===== src/rtl/cpu_defs.sv =====
// Shared encodings for the control unit: instruction opcodes, ALU op
// codes, step-state encoding and the control-strobe bundle.
package cpu_defs;

    localparam logic [4:0] OP_LD   = 5'b00000;
    localparam logic [4:0] OP_LDI  = 5'b00001;
    localparam logic [4:0] OP_ST   = 5'b00010;
    localparam logic [4:0] OP_ADD  = 5'b00011;
    localparam logic [4:0] OP_SUB  = 5'b00100;
    localparam logic [4:0] OP_AND  = 5'b00101;
    localparam logic [4:0] OP_OR   = 5'b00110;
    localparam logic [4:0] OP_SHR  = 5'b00111;
    localparam logic [4:0] OP_SHL  = 5'b01000;
    localparam logic [4:0] OP_ROR  = 5'b01001;
    localparam logic [4:0] OP_ROL  = 5'b01010;
    localparam logic [4:0] OP_ADDI = 5'b01100;
    localparam logic [4:0] OP_ANDI = 5'b01101;
    localparam logic [4:0] OP_ORI  = 5'b01110;
    localparam logic [4:0] OP_MUL  = 5'b01111;
    localparam logic [4:0] OP_DIV  = 5'b10000;
    localparam logic [4:0] OP_NEG  = 5'b10001;
    localparam logic [4:0] OP_NOT  = 5'b10010;
    localparam logic [4:0] OP_BR   = 5'b10011;
    localparam logic [4:0] OP_JR   = 5'b10100;
    localparam logic [4:0] OP_JAL  = 5'b10101;
    localparam logic [4:0] OP_IN   = 5'b10110;
    localparam logic [4:0] OP_OUT  = 5'b10111;
    localparam logic [4:0] OP_MFHI = 5'b11000;
    localparam logic [4:0] OP_MFLO = 5'b11001;
    localparam logic [4:0] OP_NOP  = 5'b11010;
    localparam logic [4:0] OP_HALT = 5'b11011;

    localparam logic [4:0] ALU_NONE = 5'b00000;
    localparam logic [4:0] ALU_ADD  = OP_ADD;
    localparam logic [4:0] ALU_AND  = OP_AND;
    localparam logic [4:0] ALU_OR   = OP_OR;

    typedef enum logic [3:0] {
        S_RST,
        S_T0,
        S_T1,
        S_T2,
        S_T3,
        S_T4,
        S_T5,
        S_T6,
        S_T7,
        S_HALT,
        S_PAUSED
    } state_t;

    typedef struct packed {
        logic read, write, mdr_in, mar_in;
        logic gra, grb, grc, r_in, r_out, ba_out;
        logic pc_in, pc_out, inc_pc, ir_in, y_in, z_in;
        logic hi_in, lo_in, conn_in;
        logic hi_out, lo_out, zhigh_out, zlow_out;
        logic mdr_out, c_out, inport_out, outport_in;
    } ctrl_t;

    // Immediate forms reuse the register-form ALU operation.
    function automatic logic [4:0] imm_alu(input logic [4:0] op);
        unique case (op)
            OP_ADDI: imm_alu = ALU_ADD;
            OP_ANDI: imm_alu = ALU_AND;
            default: imm_alu = ALU_OR;
        endcase
    endfunction

endpackage


===== src/rtl/control_unit.sv =====
// Moore step sequencer for the multi-cycle CPU datapath.
// CONTROL_UNIT_RUN_STOP_EN adds a stop input and a PAUSED state.
module control_unit
    import cpu_defs::*;
(
    input  logic        clk,
    input  logic        clr,
`ifdef CONTROL_UNIT_RUN_STOP_EN
    input  logic        stop,
`endif
    input  logic [31:0] IRdata,
    input  logic        CON,
    output logic        read,
    output logic        write,
    output logic        MDRin,
    output logic        MARin,
    output logic        Gra,
    output logic        Grb,
    output logic        Grc,
    output logic        Rin,
    output logic        Rout,
    output logic        BAout,
    output logic        PCin,
    output logic        PCout,
    output logic        incPC,
    output logic        IRin,
    output logic        Yin,
    output logic        Zin,
    output logic        HIin,
    output logic        LOin,
    output logic        CONN_in,
    output logic        HIout,
    output logic        LOout,
    output logic        ZHighOut,
    output logic        ZLowOut,
    output logic        MDRout,
    output logic        Cout,
    output logic        InPortout,
    output logic        OutPortIn,
    output logic [4:0]  opcode,
    output logic        run
);

    state_t      state_q, state_d, back;
    ctrl_t       ctrl;
    logic [4:0]  ir_op, alu_op;
    logic        run_o, stop_req, unused_ir;
    logic        is_alu, is_imm, is_ld, is_ldi, is_st, is_mem;
    logic        is_md, is_nn, is_br, is_jr, is_jal, is_halt;
    logic        is_in, is_out, is_mfhi, is_mflo;

    assign ir_op     = IRdata[31:27];
    assign unused_ir = ^IRdata[26:0];

`ifdef CONTROL_UNIT_RUN_STOP_EN
    assign stop_req = stop;
`else
    assign stop_req = 1'b0;
`endif

    assign is_alu  = (ir_op >= OP_ADD) && (ir_op <= OP_ROL);
    assign is_imm  = (ir_op >= OP_ADDI) && (ir_op <= OP_ORI);
    assign is_ld   = (ir_op == OP_LD);
    assign is_ldi  = (ir_op == OP_LDI);
    assign is_st   = (ir_op == OP_ST);
    assign is_mem  = is_ld | is_ldi | is_st;
    assign is_md   = (ir_op == OP_MUL) || (ir_op == OP_DIV);
    assign is_nn   = (ir_op == OP_NEG) || (ir_op == OP_NOT);
    assign is_br   = (ir_op == OP_BR);
    assign is_jr   = (ir_op == OP_JR);
    assign is_jal  = (ir_op == OP_JAL);
    assign is_in   = (ir_op == OP_IN);
    assign is_out  = (ir_op == OP_OUT);
    assign is_mfhi = (ir_op == OP_MFHI);
    assign is_mflo = (ir_op == OP_MFLO);
    assign is_halt = (ir_op == OP_HALT);

    always_ff @(posedge clk) begin
        if (!clr) state_q <= S_RST;
        else      state_q <= state_d;
    end

    // Every "return to T0" may be diverted into PAUSED by stop.
    assign back = stop_req ? S_PAUSED : S_T0;

    always_comb begin
        state_d = S_RST;
        unique case (state_q)
            S_RST: state_d = back;
            S_T0:  state_d = S_T1;
            S_T1:  state_d = S_T2;
            S_T2:  state_d = S_T3;
            S_T3: begin
                unique case (1'b1)
                    is_halt: state_d = S_HALT;
                    is_alu, is_imm, is_mem,
                    is_md, is_nn, is_br, is_jal:
                        state_d = S_T4;
                    default: state_d = back;
                endcase
            end
            S_T4: begin
                unique case (1'b1)
                    is_alu, is_imm, is_mem, is_md, is_br:
                        state_d = S_T5;
                    default: state_d = back;
                endcase
            end
            S_T5: begin
                unique case (1'b1)
                    is_ld, is_st, is_md, is_br:
                        state_d = S_T6;
                    default: state_d = back;
                endcase
            end
            S_T6: begin
                unique case (1'b1)
                    is_ld, is_st: state_d = S_T7;
                    default:      state_d = back;
                endcase
            end
            S_T7:     state_d = back;
            S_HALT:   state_d = S_HALT;
            S_PAUSED: state_d = stop_req ? S_PAUSED : S_T0;
            default:  state_d = S_RST;
        endcase
    end

    always_comb begin
        ctrl   = '0;
        alu_op = ALU_NONE;
        run_o  = 1'b1;
        unique case (state_q)
            S_T0: begin
                ctrl.pc_out = 1'b1;
                ctrl.mar_in = 1'b1;
                ctrl.inc_pc = 1'b1;
            end
            S_T1: begin
                ctrl.read   = 1'b1;
                ctrl.mdr_in = 1'b1;
            end
            S_T2: begin
                ctrl.mdr_out = 1'b1;
                ctrl.ir_in   = 1'b1;
            end
            S_T3: begin
                unique case (1'b1)
                    is_alu, is_imm: begin
                        ctrl.grb   = 1'b1;
                        ctrl.r_out = 1'b1;
                        ctrl.y_in  = 1'b1;
                    end
                    is_mem: begin
                        ctrl.grb    = 1'b1;
                        ctrl.ba_out = 1'b1;
                        ctrl.y_in   = 1'b1;
                    end
                    is_md: begin
                        ctrl.gra   = 1'b1;
                        ctrl.r_out = 1'b1;
                        ctrl.y_in  = 1'b1;
                    end
                    is_nn: begin
                        ctrl.grb   = 1'b1;
                        ctrl.r_out = 1'b1;
                        ctrl.z_in  = 1'b1;
                        alu_op     = ir_op;
                    end
                    is_br: begin
                        ctrl.gra     = 1'b1;
                        ctrl.r_out   = 1'b1;
                        ctrl.conn_in = 1'b1;
                    end
                    is_jr: begin
                        ctrl.gra   = 1'b1;
                        ctrl.r_out = 1'b1;
                        ctrl.pc_in = 1'b1;
                    end
                    is_jal: begin
                        ctrl.pc_out = 1'b1;
                        ctrl.grb    = 1'b1;
                        ctrl.r_in   = 1'b1;
                    end
                    is_in: begin
                        ctrl.inport_out = 1'b1;
                        ctrl.gra        = 1'b1;
                        ctrl.r_in       = 1'b1;
                    end
                    is_out: begin
                        ctrl.gra        = 1'b1;
                        ctrl.r_out      = 1'b1;
                        ctrl.outport_in = 1'b1;
                    end
                    is_mfhi: begin
                        ctrl.hi_out = 1'b1;
                        ctrl.gra    = 1'b1;
                        ctrl.r_in   = 1'b1;
                    end
                    is_mflo: begin
                        ctrl.lo_out = 1'b1;
                        ctrl.gra    = 1'b1;
                        ctrl.r_in   = 1'b1;
                    end
                    default: ;
                endcase
            end
            S_T4: begin
                unique case (1'b1)
                    is_alu: begin
                        ctrl.grc   = 1'b1;
                        ctrl.r_out = 1'b1;
                        ctrl.z_in  = 1'b1;
                        alu_op     = ir_op;
                    end
                    is_imm: begin
                        ctrl.c_out = 1'b1;
                        ctrl.z_in  = 1'b1;
                        alu_op     = imm_alu(ir_op);
                    end
                    is_mem: begin
                        ctrl.c_out = 1'b1;
                        ctrl.z_in  = 1'b1;
                        alu_op     = ALU_ADD;
                    end
                    is_md: begin
                        ctrl.grb   = 1'b1;
                        ctrl.r_out = 1'b1;
                        ctrl.z_in  = 1'b1;
                        alu_op     = ir_op;
                    end
                    is_nn: begin
                        ctrl.zlow_out = 1'b1;
                        ctrl.gra      = 1'b1;
                        ctrl.r_in     = 1'b1;
                    end
                    is_br: begin
                        ctrl.pc_out = 1'b1;
                        ctrl.y_in   = 1'b1;
                    end
                    is_jal: begin
                        ctrl.gra   = 1'b1;
                        ctrl.r_out = 1'b1;
                        ctrl.pc_in = 1'b1;
                    end
                    default: ;
                endcase
            end
            S_T5: begin
                unique case (1'b1)
                    is_alu, is_imm, is_ldi: begin
                        ctrl.zlow_out = 1'b1;
                        ctrl.gra      = 1'b1;
                        ctrl.r_in     = 1'b1;
                    end
                    is_ld, is_st: begin
                        ctrl.zlow_out = 1'b1;
                        ctrl.mar_in   = 1'b1;
                    end
                    is_md: begin
                        ctrl.zlow_out = 1'b1;
                        ctrl.lo_in    = 1'b1;
                    end
                    is_br: begin
                        ctrl.c_out = 1'b1;
                        ctrl.z_in  = 1'b1;
                        alu_op     = ALU_ADD;
                    end
                    default: ;
                endcase
            end
            S_T6: begin
                unique case (1'b1)
                    is_ld: begin
                        ctrl.read   = 1'b1;
                        ctrl.mdr_in = 1'b1;
                    end
                    is_st: begin
                        ctrl.gra    = 1'b1;
                        ctrl.r_out  = 1'b1;
                        ctrl.mdr_in = 1'b1;
                    end
                    is_md: begin
                        ctrl.zhigh_out = 1'b1;
                        ctrl.hi_in     = 1'b1;
                    end
                    // Branch target only reaches PC when the condition held.
                    is_br: begin
                        ctrl.zlow_out = CON;
                        ctrl.pc_in    = CON;
                    end
                    default: ;
                endcase
            end
            S_T7: begin
                unique case (1'b1)
                    is_ld: begin
                        ctrl.mdr_out = 1'b1;
                        ctrl.gra     = 1'b1;
                        ctrl.r_in    = 1'b1;
                    end
                    is_st: begin
                        ctrl.mdr_out = 1'b1;
                        ctrl.write   = 1'b1;
                    end
                    default: ;
                endcase
            end
            S_HALT, S_PAUSED: run_o = 1'b0;
            default: ;
        endcase
    end

    assign read      = ctrl.read;
    assign write     = ctrl.write;
    assign MDRin     = ctrl.mdr_in;
    assign MARin     = ctrl.mar_in;
    assign Gra       = ctrl.gra;
    assign Grb       = ctrl.grb;
    assign Grc       = ctrl.grc;
    assign Rin       = ctrl.r_in;
    assign Rout      = ctrl.r_out;
    assign BAout     = ctrl.ba_out;
    assign PCin      = ctrl.pc_in;
    assign PCout     = ctrl.pc_out;
    assign incPC     = ctrl.inc_pc;
    assign IRin      = ctrl.ir_in;
    assign Yin       = ctrl.y_in;
    assign Zin       = ctrl.z_in;
    assign HIin      = ctrl.hi_in;
    assign LOin      = ctrl.lo_in;
    assign CONN_in   = ctrl.conn_in;
    assign HIout     = ctrl.hi_out;
    assign LOout     = ctrl.lo_out;
    assign ZHighOut  = ctrl.zhigh_out;
    assign ZLowOut   = ctrl.zlow_out;
    assign MDRout    = ctrl.mdr_out;
    assign Cout      = ctrl.c_out;
    assign InPortout = ctrl.inport_out;
    assign OutPortIn = ctrl.outport_in;
    assign opcode    = alu_op;
    assign run       = run_o;

endmodule

===== config.mk =====
export PLATFORM = ihp-sg13g2
export DESIGN_NAME = control_unit
export DESIGN_NICKNAME = d
export VERILOG_FILES = /design/src/rtl/cpu_defs.sv /design/src/rtl/control_unit.sv
export SDC_FILE = /design/constraint.sdc
export NUM_CORES = 1
export LEC_CHECK = 0
export ABC_AREA = 1
export BUFFER_PORTS_ARGS = -buffer_cell sg13g2_buf_4
export CAP_MARGIN = 20
export CORE_AREA = 20 20 83 86
export CTS_CLUSTER_DIAMETER = 120
export DETAILED_ROUTE_END_ITERATION = 10
export DIE_AREA = 0 0 103 106
export PLACE_DENSITY = 0.86
export SETUP_SLACK_MARGIN = 0.2
export SKIP_LAST_GASP = 1
export SYNTH_ARGS = -nofsm -noshare
export SYNTH_HDL_FRONTEND = slang
export SYNTH_SLANG_ARGS = --single-unit

===== constraint.sdc =====
create_clock -name clk -period 1.1 [get_ports clk]
set_input_delay 0.11 -clock clk [delete_from_list [all_inputs] [get_ports clk]]
set_output_delay 0.11 -clock clk [all_outputs]
set_load 0.1 [all_outputs]

==> impl_metrics.csv, run 1 <==
group,metric,value,unit
run_status,lastStage,"global routing",
cts,cts-root-buf,"buf_2",
placed_design,io_buffers,40,
floorplanning,dieWidth,103,um
cts,cts_sinks,4,
floorplanning,io_pins,68,
floorplanning,initial_core_util,0.438,
cts,hold_buffers,0,
run_status,error,"[ERROR DPL-0038] Utilization greater than 100%, impossible to legalize",
synthesis,yosysSeqAreaShare,0.119,
cts,h-tree-depth,1,
cts,cts.path.max_buffers,2,
synthesis,synth_flop_cell,"dfrbpq_1",
synthesis,synth_cell_type_count,24,
floorplanning,rows,16,
synthesis,synth_seq_cells,4,
synthesis,syn_area,0.00165,sq mm
timing,worst_endpoint,"opcode[0]",
floorplanning,chipHeight,106,um
grt,grt_max_degree,9,
cts,cts_made_buffers,3,
run_status,status,"stopped before the end",
placed_design,dp_hpwl,4740,um
synthesis,syn_inst,181,
synthesis,avgSynthCellArea,9.12,sq um
timing,worstEpCategory,"top-level output",
placed_design,place.gp.congestion,0.516,
synthesis,synth_warnings,1,
==> stage by stage <==
step,hold WS (ps),cells,worst slack [ps],cell area (sq um)
after global placement,341,271,-52.2,2720
after detailed placement,344,271,-93.8,2720
after CTS,200,304,-61.3,3480
after floorplan,273,184,-922,1840
==> synth_stat cells, types with 3 or more instances <==
master    number  area [sq um]
nand4_1        4          43.5
nor3_1         3          27.2
inv_1         30           163
inv_2          3          21.8
nand2_2        6          65.3
nand2_1       39           283
o21ai_1        8          72.6
dfrbpq_1       4           196
nor2b_1        4          36.3
a22oi_1        3          32.5
nor2_2         5          54.4
a21oi_1        9          81.6
nor2_1        31           225
nand3_1       18           163
==> kinds of logic after synthesis <==
group / synth area share
other: 0.00440
and+or+nand+nor: 0.580
AOI/OAI and AO/OA: 0.138
buffers and inverters: 0.158
DFF: 0.119
==> what timing repair did <==
item                                   in CTS
setup endpoints to repair                  37
pin swaps                                  24
endpoints found under the hold margin       0
resized for setup                          71
setup buffers                              29
==> run 2, diff against run 1 <==
--- a/config.mk
+++ b/config.mk
@@ -8,12 +8,10 @@
 export ABC_AREA = 1
 export BUFFER_PORTS_ARGS = -buffer_cell sg13g2_buf_4
 export CAP_MARGIN = 20
-export CORE_AREA = 20 20 83 86
-export CTS_CLUSTER_DIAMETER = 120
+export CORE_AREA = 20 20 111 114
 export DETAILED_ROUTE_END_ITERATION = 10
-export DIE_AREA = 0 0 103 106
-export PLACE_DENSITY = 0.86
-export SETUP_SLACK_MARGIN = 0.2
+export DIE_AREA = 0 0 131 134
+export PLACE_DENSITY_LB_ADDON = 0.15
 export SKIP_LAST_GASP = 1
 export SYNTH_ARGS = -nofsm -noshare
 export SYNTH_HDL_FRONTEND = slang
==> impl_metrics.csv, run 2 <==
group,metric,value,unit
run_status,status,"complete, but fails checks",
run_status,violations,"setup timing",
cells_and_area,fill_cells,557,
timing,clock_skew,2.32,ps
setup_path,worst-path-buf-inv,2,
cts,clk_pin_slew_worst_paths,30,ps
cts,insertion_delay,160,ps
drt,first_pass_iters,4,
cts,cts.path.max_buffers,2,
synthesis,synth_cell_type_count,24,
setup_path,reg2reg_from,"state_q[2]$_SDFF_PN0_",
setup_path,worstPathRequired,990,ps
cells_and_area,layout.cells.non_filler,318,
synthesis,syn_inst,181,
cts,cts_tree,"built",
timing,final_max_slew_viol_count,0,
drt,drt_wl_total,6220,um
floorplanning,rows,24,
run,drv_cap,0,
setup_path,startpoint_type,"flip-flop",
pwr,intPower,444,uW
setup_path,slowest_delay,190,ps
setup_path,cp_slowest_cell,"dfrbpq_2",
setup_path,path_cells,"inv_2 > nor2_2 > nand2_2 > nor3_2 > nor2b_2 > o21ai_1 > buf_8",
placed_design,pre_cts_ws,-83.7,ps
drt,wl_per_cell,19.5,um
pwr,power.density,197,mW/mm^2
pwr,power.total,696,uW
placed_design,place.gp.congestion,0.497,
pwr,vdd_drop_max,0.738,mV
grt,grt_overflow,0,
drt,vias,1536,
timing,layout_setup_ws,-145,ps
floorplanning,tap_cells,0,
cells_and_area,layout_commonest_cell,"buf_1",
synthesis,synth.most_common_cell,"nand2_1",
setup_path,critical_path.top_delay_family,"simple AND/OR/NAND/NOR gates",
cells_and_area,top_register,"state_q",
setup_path,path_class,"flip-flop to output pin",
cells_and_area,diodes,0,
synthesis,synth_seq_cells,4,
drt,ant_nets,0,
grt,grt_pass1_wl,10000,um
pwr,power_leakage,326,nW
setup_path,rr_worst_depth,10,
setup_path,rrSetupSlack,0,ps
cells_and_area,largest_reg_flops,4,
synthesis,avgSynthCellArea,9.12,sq um
grt,grt_usage,0.0495,
cells_and_area,reg_top3,"state_q (4)",
timing,fin_setup_tns,-2160,ps
grt,grt_max_degree,7,
timing,finalCritPeriodShare,1.13,
synthesis,synthTopCellsByArea,"nand2_1 (17%), nor2_1 (14%), dfrbpq_1 (12%), inv_1 (9.9%), nand3_1 (9.9%)",
hold_path,hold_depth,3,
pwr,power.share.sequential,0.305,
timing,drv_fanout,0,
cts,cts-root-buf,"buf_4",
grt,grt_pass1_vias,1653,
placed_design,place_inst,295,
floorplanning,dieWidth,131,um
cts,cts_sinks,4,
floorplanning,core_area,0.00823,sq mm
timing,slew-limit-headroom,0.898,
synthesis,synthTopCellsByCount,"nand2_1 (39), nor2_1 (31), inv_1 (30)",
setup_path,worstPathArrival,1140,ps
setup_path,end_kind,"output pin",
pwr,p_sw_frac,0.361,
cells_and_area,final_cell_mix,"buf_1 (76), buf_8 (32), nor2_2 (24)",
timing,max_freq,803,MHz
setup_path,timing.rr.end,"state_q[3]$_SDFF_PN0_",
timing,finalHoldViolations,0,
timing,setup_viol,29,
pwr,combPwrFrac,0.473,
synthesis,synth_warnings,1,
cts,cts_made_buffers,3,
drt,post-route-drc-count,0,
hold_path,min_path_type,"input pin to flip-flop",
setup_path,worst-path-stages,7,
pwr,p_switching,251,uW
grt,antenna_found_initial,0,
setup_path,crit_path_end,"opcode[1]",
cells_and_area,areaGrowthSynthToFinish,114,%
floorplanning,chipHeight,134,um
placed_design,io_buffers,40,
synthesis,synth_top_cell_by_area,"nand2_1",
setup_path,crit_start,"state_q[2]$_SDFF_PN0_",
placed_design,dp_hpwl,5230,um
floorplanning,io_pins,68,
floorplanning,dieArea,0.0176,sq mm
synthesis,synth_flop_cell,"dfrbpq_1",
pwr,clkPwrFrac,0.222,
synthesis,yosysSeqAreaShare,0.119,
drt,drt_iter0_markers,59,
cts,h-tree-depth,1,
synthesis,synth_top_area_share,0.171,
cells_and_area,fin_nets,354,
setup_path,critPathMaxFanout,6,
drt,routed_via_density,4.83,
cells_and_area,drive_gt1_frac,0.443,
timing,grt_setup_unrepaired,"yes",
timing,period_needed,1250,ps
synthesis,syn_area,0.00165,sq mm
timing,tightest_slew,255,ps
floorplanning,initial_core_util,0.201,
[run 2: cell counts after synthesis]
Identical to the previous run, type by type.
[run 2: per-stage QoR]
| step | util | cell area (sq um) | hold WS, ps |
|---|---|---|---|
| global placement | 0.343 | 2830 | 352 |
| detailed placement | 0.343 | 2830 | 348 |
| finish | 0.429 | 3530 | 187 |
| floorplan | - | 1800 | 273 |
| CTS | 0.404 | 3320 | 187 |
| global route | 0.429 | 3530 | 198 |
[run 2: power by group through the flow]
stage	Sequential, mW	Combinational, mW	Clock [mW]
after global placement	0.214	0.284	0
after detailed placement	0.214	0.283	0
final	0.212	0.329	0.154
after floorplan	0.213	0.183	0
after CTS	0.213	0.315	0.158
after global routing	0.213	0.354	0.165
[run 2: cells by family (layout without fill, tap and decap cells)]
group | count (synthesis) | after routing | synth area share
compound gates | 23 | 23 | 0.138
buf+inv | 38 | 172 | 0.158
flops | 4 | 4 | 0.119
other cells | 1 | 4 | 0.00440
simple gates | 115 | 115 | 0.580
[run 2: worst min-delay path by stage]
stage	start	end	slack (ps)
5_1_grt	clr	state_q[2]$_SDFF_PN0_	200
6_report	clr	state_q[2]$_SDFF_PN0_	190
3_3_place_gp	clr	state_q[2]$_SDFF_PN0_	350
2_1_floorplan	clr	state_q[2]$_SDFF_PN0_	270
4_1_cts	clr	state_q[2]$_SDFF_PN0_	190
3_5_place_dp	clr	state_q[2]$_SDFF_PN0_	350
[run 2: cell type report]
class	instances	area [sq um]	share of cell area
Timing Repair Buffer	133	1660	0.470
Tie cell	4	29.0	0.00821
Clock buffer	4	50.8	0.0144
Sequential cell	4	203	0.0575
Multi-Input combinational cell	138	1350	0.382
Inverter	35	238	0.0672
[run 2: timing repair]
action | CTS | global route
setup buffers | 15 | 9
hold buffers | 0 | 0
pin swaps | 20 | 20
cloned | 0 | 0
endpoints found under the setup margin | 30 | 34
gates resized for setup | 55 | 31
[run 2: layer usage]
layer   global-route usage  wire length, um
Metal5                   0                0
Metal4                   0               18
Metal3              0.0785             2740
Metal2               0.126             3460
[run 2: worst reg2reg max path, delay by kind of cell, from the launching register on]
kind                   cells  stage delay (ps)
buffers and inverters      5              360
AOI/OAI and AO/OA          2              140
DFF                        1              190
and+or+nand+nor            3              270
Note: power is estimated with default switching activity, not from simulation.
==> run 3, diff against run 2 <==
--- a/config.mk
+++ b/config.mk
@@ -5,7 +5,7 @@
 export SDC_FILE = /design/constraint.sdc
 export NUM_CORES = 1
 export LEC_CHECK = 0
-export ABC_AREA = 1
+export ABC_AREA = 0
 export BUFFER_PORTS_ARGS = -buffer_cell sg13g2_buf_4
 export CAP_MARGIN = 20
 export CORE_AREA = 20 20 111 114
==> impl_metrics.csv, run 3 <==
group,metric,value,unit
setup_path,critical_path.top_delay_family,"simple AND/OR/NAND/NOR gates",
cts,h-tree-depth,1,
cells_and_area,largest_reg_flops,4,
timing,finalHoldViolations,0,
run_status,violations,"setup timing",
cells_and_area,top_register,"state_q",
grt,grt_pass1_wl,11100,um
setup_path,slowest_delay,190,ps
cts,insertion_delay,160,ps
placed_design,dp_hpwl,5780,um
synthesis,syn_area,0.00195,sq mm
synthesis,synthTopCellsByArea,"dfrbpq_1 (10%), nor2_1 (10%), o21ai_1 (9.3%), a21oi_1 (8.4%), nand2_1 (6.0%)",
drt,wl_metal3,3100,um
timing,grt_setup_unrepaired,"yes",
cells_and_area,reg_top3,"state_q (4)",
cts,cts_sinks,4,
grt,antenna_found_initial,0,
drt,drt_wl_total,7100,um
pwr,p_switching,385,uW
setup_path,worst-path-buf-inv,3,
synthesis,synth_warnings,1,
grt,grt_pass1_vias,1816,
setup_path,worstPathArrival,1190,ps
cells_and_area,areaGrowthSynthToFinish,117,%
setup_path,critPathMaxFanout,4,
pwr,power.density,233,mW/mm^2
floorplanning,tap_cells,0,
setup_path,end_kind,"output pin",
floorplanning,io_pins,68,
synthesis,synthTopCellsByCount,"nor2_1 (27), o21ai_1 (20), a21oi_1 (18)",
timing,finalCritPeriodShare,1.18,
floorplanning,core_area,0.00823,sq mm
grt,grt_usage,0.0545,
hold_path,min_path_type,"input pin to flip-flop",
timing,max_freq,769,MHz
pwr,power.total,986,uW
synthesis,avgSynthCellArea,10.3,sq um
synthesis,synth_flop_cell,"dfrbpq_1",
drt,first_pass_iters,4,
drt,wl_metal4,143,um
hold_path,hold_depth,3,
synthesis,synth_top_cell_by_area,"dfrbpq_1",
placed_design,io_buffers,40,
pwr,vdd_drop_max,1.75,mV
floorplanning,initial_core_util,0.236,
placed_design,place_inst,311,
drt,metal2Wirelength,3850,um
timing,slew-limit-headroom,0.931,
timing,setup_viol,29,
cts,cts.path.max_buffers,2,
cells_and_area,layout_commonest_cell,"buf_1",
drt,wl_per_cell,20.6,um
timing,hold_ws,141,ps
pwr,power_leakage,295,nW
synthesis,synth_cell_type_count,36,
placed_design,place.gp.congestion,0.489,
cells_and_area,fin_nets,381,
floorplanning,chipHeight,134,um
cts,clk_pin_slew_worst_paths,30,ps
cts,hold_buffers,0,
setup_path,rrSetupSlack,60,ps
setup_path,worstPathRequired,990,ps
cells_and_area,diodes,0,
drt,drt_iter0_markers,113,
drt,vias,1734,
run,drv_cap,0,
setup_path,worst_path_most_repeated_cell,"buf_8",
cts,cts_made_buffers,3,
cells_and_area,fill_cells,501,
cells_and_area,final_area,0.00423,sq mm
timing,clock_skew,1.44,ps
cells_and_area,drive_gt1_frac,0.380,
drt,routed_via_density,5.03,
floorplanning,dieArea,0.0176,sq mm
setup_path,rr_worst_depth,9,
timing,layout_setup_ws,-200,ps
hold_path,min_from,"clr",
setup_path,startpoint_type,"flip-flop",
synthesis,syn_inst,188,
timing,period_needed,1300,ps
pwr,p_sw_frac,0.391,
drt,post-route-drc-count,0,
setup_path,timing.rr.end,"state_q[2]$_SDFF_PN0_",
setup_path,path_class,"flip-flop to output pin",
drt,ant_nets,0,
cts,cts-root-buf,"buf_4",
timing,final_max_slew_viol_count,0,
grt,grt_overflow,0,
run_status,status,"complete, but fails checks",
floorplanning,rows,24,
timing,tightest_slew,172,ps
synthesis,yosysSeqAreaShare,0.101,
cells_and_area,layout.cells.non_filler,345,
placed_design,postPlaceCellArea,0.00322,sq mm
cts,cts_tree,"built",
synthesis,synth.most_common_cell,"nor2_1",
pwr,power.share.sequential,0.227,
synthesis,synth_seq_cells,4,
cells_and_area,final_cell_mix,"buf_1 (93), buf_8 (37), o21ai_1 (20), buf_2 (20), nor2_1 (19)",
synthesis,synth_top_area_share,0.101,
pwr,clkPwrFrac,0.156,
grt,grt_max_degree,9,
setup_path,reg2reg_from,"state_q[0]$_SDFF_PN0_",
pwr,intPower,600,uW
cells_and_area,multi_input_area,0.00167,sq mm
timing,drv_fanout,0,
hold_path,whs_endpoint,"state_q[0]$_SDFF_PN0_",
cells_and_area,regArea,203,sq um
setup_path,path_cells,"nand2b_2 > buf_8 > nor2_2 > buf_1 > and3_1 > a21o_2 > or3_2 > buf_8",
floorplanning,dieWidth,131,um
pwr,combPwrFrac,0.618,
setup_path,cp_slowest_cell,"dfrbpq_2",
## run 3: final cells by class
type / instances / share of cell area
inverters: 9 / 0.0133
clock buffers: 4 / 0.0120
tie cells: 4 / 0.00686
flip-flops and latches: 4 / 0.0480
repair buffers: 166 / 0.524
multi-input cells: 158 / 0.396
## run 3: repair_timing
item / in CTS / in global routing
gates cloned: 0 / 0
setup buffers: 21 / 12
pin swaps: 25 / 21
setup endpoints to repair: 31 / 34
resized for setup: 62 / 25
## run 3: worst max-delay path by stage
| stage | startpoint | end | slack, ps | depth (start not counted) |
|---|---|---|---|---|
| 3_3_place_gp | IRdata[27] | opcode[1] | -120 | 9 |
| 6_report | state_q[3]$_SDFF_PN0_ | Zin | -200 | 8 |
| 5_1_grt | state_q[1]$_SDFF_PN0_ | Gra | -270 | 9 |
| 3_5_place_dp | IRdata[27] | opcode[1] | -130 | 9 |
| 2_1_floorplan | IRdata[30] | opcode[1] | -470 | 8 |
| 4_1_cts | state_q[3]$_SDFF_PN0_ | opcode[1] | -170 | 8 |
## run 3: worst reg2reg max path: stages (launching register included)
cell and delay (ps):
dfrbpq_2 210, buf_8 90, buf_8 60, nand2_2 60, buf_2 90, nor3_2 80, buf_2 130, buf_1 90
nor3_1 40, a21oi_1 70
## run 3: routing by layer
layer   part of all wire  track usage
Metal5                 0            0
Metal4             0.020            0
Metal2              0.54        0.139
Metal3              0.44       0.0861
## run 3: power by group through the flow
stage / sequential, mW / combinational, mW / clock [mW]
after floorplan: 0.222 / 0.345 / 0
after global placement: 0.225 / 0.475 / 0
after detailed placement: 0.225 / 0.474 / 0
after CTS: 0.222 / 0.548 / 0.158
after global routing: 0.225 / 0.647 / 0.170
final: 0.224 / 0.609 / 0.153
## run 3: kinds of logic after synthesis
group	synth area share
AOI/OAI and AO/OA	0.248
xor gates and xnor gates	0.0149
buffers and inverters	0.128
and+or+nand+nor	0.505
DFF	0.101
other	0.00373
## run 3: stage by stage
stage / util / TNS [ps] / worst slack [ps]
floorplan: - / -3960 / -474
global placement: 0.391 / -977 / -119
detailed placement: 0.391 / -1000 / -126
CTS: 0.474 / -3060 / -174
global route: 0.514 / -5470 / -268
finish: 0.514 / -3350 / -200
==> run 4, diff against run 3 <==
--- a/config.mk
+++ b/config.mk
@@ -11,6 +11,7 @@
 export CORE_AREA = 20 20 111 114
 export DETAILED_ROUTE_END_ITERATION = 10
 export DIE_AREA = 0 0 131 134
+export MAX_ROUTING_LAYER = Metal4
 export PLACE_DENSITY_LB_ADDON = 0.15
 export SKIP_LAST_GASP = 1
 export SYNTH_ARGS = -nofsm -noshare
==> impl_metrics.csv, run 4 (synthesis gave the netlist of run 3 again) <==
group,metric,value,unit
cells_and_area,fin_util,0.514,
placed_design,place_inst,311,
timing,grt_setup_unrepaired,"yes",
grt,grt_overflow,0,
pwr,power.total,986,uW
setup_path,crit_start,"state_q[3]$_SDFF_PN0_",
placed_design,pre_cts_ws,-126,ps
cells_and_area,diodes,0,
timing,period_needed,1300,ps
timing,setup_viol,29,
floorplanning,rows,24,
cells_and_area,top_register,"state_q",
timing,drv_fanout,0,
setup_path,slowest_delay,190,ps
run_status,violations,"setup timing",
setup_path,rr_worst_depth,9,
timing,layout_setup_ws,-196,ps
cells_and_area,final_cell_mix,"buf_1 (93), buf_8 (37), o21ai_1 (20), buf_2 (20), nor2_1 (19)",
cts,clk_pin_slew_worst_paths,30,ps
drt,post-route-drc-count,0,
floorplanning,chipHeight,134,um
timing,final_max_slew_viol_count,0,
pwr,power_leakage,295,nW
setup_path,path_class,"flip-flop to output pin",
placed_design,io_buffers,40,
cells_and_area,drive_gt1_frac,0.380,
setup_path,cp_slowest_cell,"dfrbpq_2",
setup_path,rrSetupSlack,60,ps
setup_path,end_kind,"output pin",
floorplanning,initial_core_util,0.236,
setup_path,critical_path.top_delay_family,"simple AND/OR/NAND/NOR gates",
cells_and_area,fin_nets,381,
setup_path,worstPathArrival,1190,ps
cts,cts_tree,"built",
cells_and_area,fill_cells,501,
cts,cts_sinks,4,
floorplanning,core_area,0.00823,sq mm
floorplanning,tap_cells,0,
timing,max_freq,772,MHz
grt,grt_max_degree,9,
pwr,vdd_drop_max,1.75,mV
setup_path,startpoint_type,"flip-flop",
run,drv_cap,0,
grt,antenna_found_initial,0,
grt,grt_usage,0.0762,
setup_path,path_cells,"nand2b_2 > buf_8 > nor2_2 > buf_1 > and3_1 > a21o_2 > or3_2 > buf_8",
setup_path,critPathMaxFanout,4,
drt,drt_iter0_markers,104,
drt,first_pass_iters,4,
cells_and_area,layout_commonest_cell,"buf_1",
drt,ant_nets,0,
run_status,status,"complete, but fails checks",
setup_path,worstPathRequired,990,ps
floorplanning,dieWidth,131,um
cts,insertion_delay,160,ps
timing,finalHoldViolations,0,
hold_path,min_path_type,"input pin to flip-flop",
drt,wl_per_cell,20.6,um
drt,routed_via_density,5.03,
timing,slew-limit-headroom,0.926,
cells_and_area,largest_reg_flops,4,
grt,gr-usage-metal3,0.0867,
cts,cts.path.max_buffers,2,
grt,grt_util_metal4,0,
cts,h-tree-depth,1,
cells_and_area,reg_top3,"state_q (4)",
timing,tightest_slew,185,ps
placed_design,dp_hpwl,5780,um
timing,finalCritPeriodShare,1.18,
drt,vias,1737,
setup_path,worst-path-stages,8,
grt,busiest_layer,"Metal2",
cts,cts_made_buffers,3,
timing,clock_skew,1.44,ps
grt,grt_pass1_wl,11100,um
floorplanning,dieArea,0.0176,sq mm
cts,cts-root-buf,"buf_4",
setup_path,reg2reg_from,"state_q[0]$_SDFF_PN0_",
setup_path,worst_path_most_repeated_cell,"buf_8",
setup_path,crit_path_end,"Zin",
placed_design,place.gp.congestion,0.603,
setup_path,worst-path-buf-inv,3,
grt,grt_pass1_vias,1845,
grt,grt_use_metal2,0.138,
cells_and_area,areaGrowthSynthToFinish,117,%
floorplanning,io_pins,68,
setup_path,timing.rr.end,"state_q[2]$_SDFF_PN0_",
pwr,power.density,233,mW/mm^2
drt,drt_wl_total,7100,um
cells_and_area,layout.cells.non_filler,345,
run 4: power by group:
group / total [mW] / internal, mW / switching, mW
Clock: 0.153 / 0.109 / 0.0440
Combinational: 0.609 / 0.276 / 0.332
Sequential: 0.224 / 0.215 / 0.00913
run 4: tightest hold or removal path: stages:
cell,delay (ps)
buf_4,60
o21ai_1,50
a221oi_1,40
run 4: worst min path at each step:
stage               depth (start not counted)  slack, ps  from                    end
global route                                3        150   clr  state_q[0]$_SDFF_PN0_
floorplan                                   2        200   clr  state_q[0]$_SDFF_PN0_
detailed placement                          3        290   clr  state_q[0]$_SDFF_PN0_
CTS                                         3        130   clr  state_q[0]$_SDFF_PN0_
finish                                      3        140   clr  state_q[0]$_SDFF_PN0_
global placement                            3        300   clr  state_q[0]$_SDFF_PN0_
run 4: cell type report:
type / count / area [sq um] / area share
tie: 4 / 29.0 / 0.00686
inverter: 9 / 56.2 / 0.0133
timing repair buffer: 166 / 2220 / 0.524
clock buffer: 4 / 50.8 / 0.0120
sequential: 4 / 203 / 0.0480
multi-input combinational: 158 / 1670 / 0.396
run 4: repair_timing:
action,4_1_cts,5_1_grt
setup endpoints to repair,31,34
hold buffers,0,0
gates resized for setup,62,25
pin swaps,25,20
setup buffers,21,12
run 4: metal layers:
layer	wire, um	up-vias
Metal1	-	956
Metal2	3860	763
Metal3	3120	18
Metal4	110	0
Metal5	0	-
run 4: metrics by stage:
step	hold WS (ps)	area [sq um]	TNS (ps)
after global routing	146	4230	-5470
after floorplan	201	2210	-3960
after detailed placement	292	3220	-1000
after CTS	130	3900	-3060
after global placement	300	3220	-977
final	142	4230	-3320
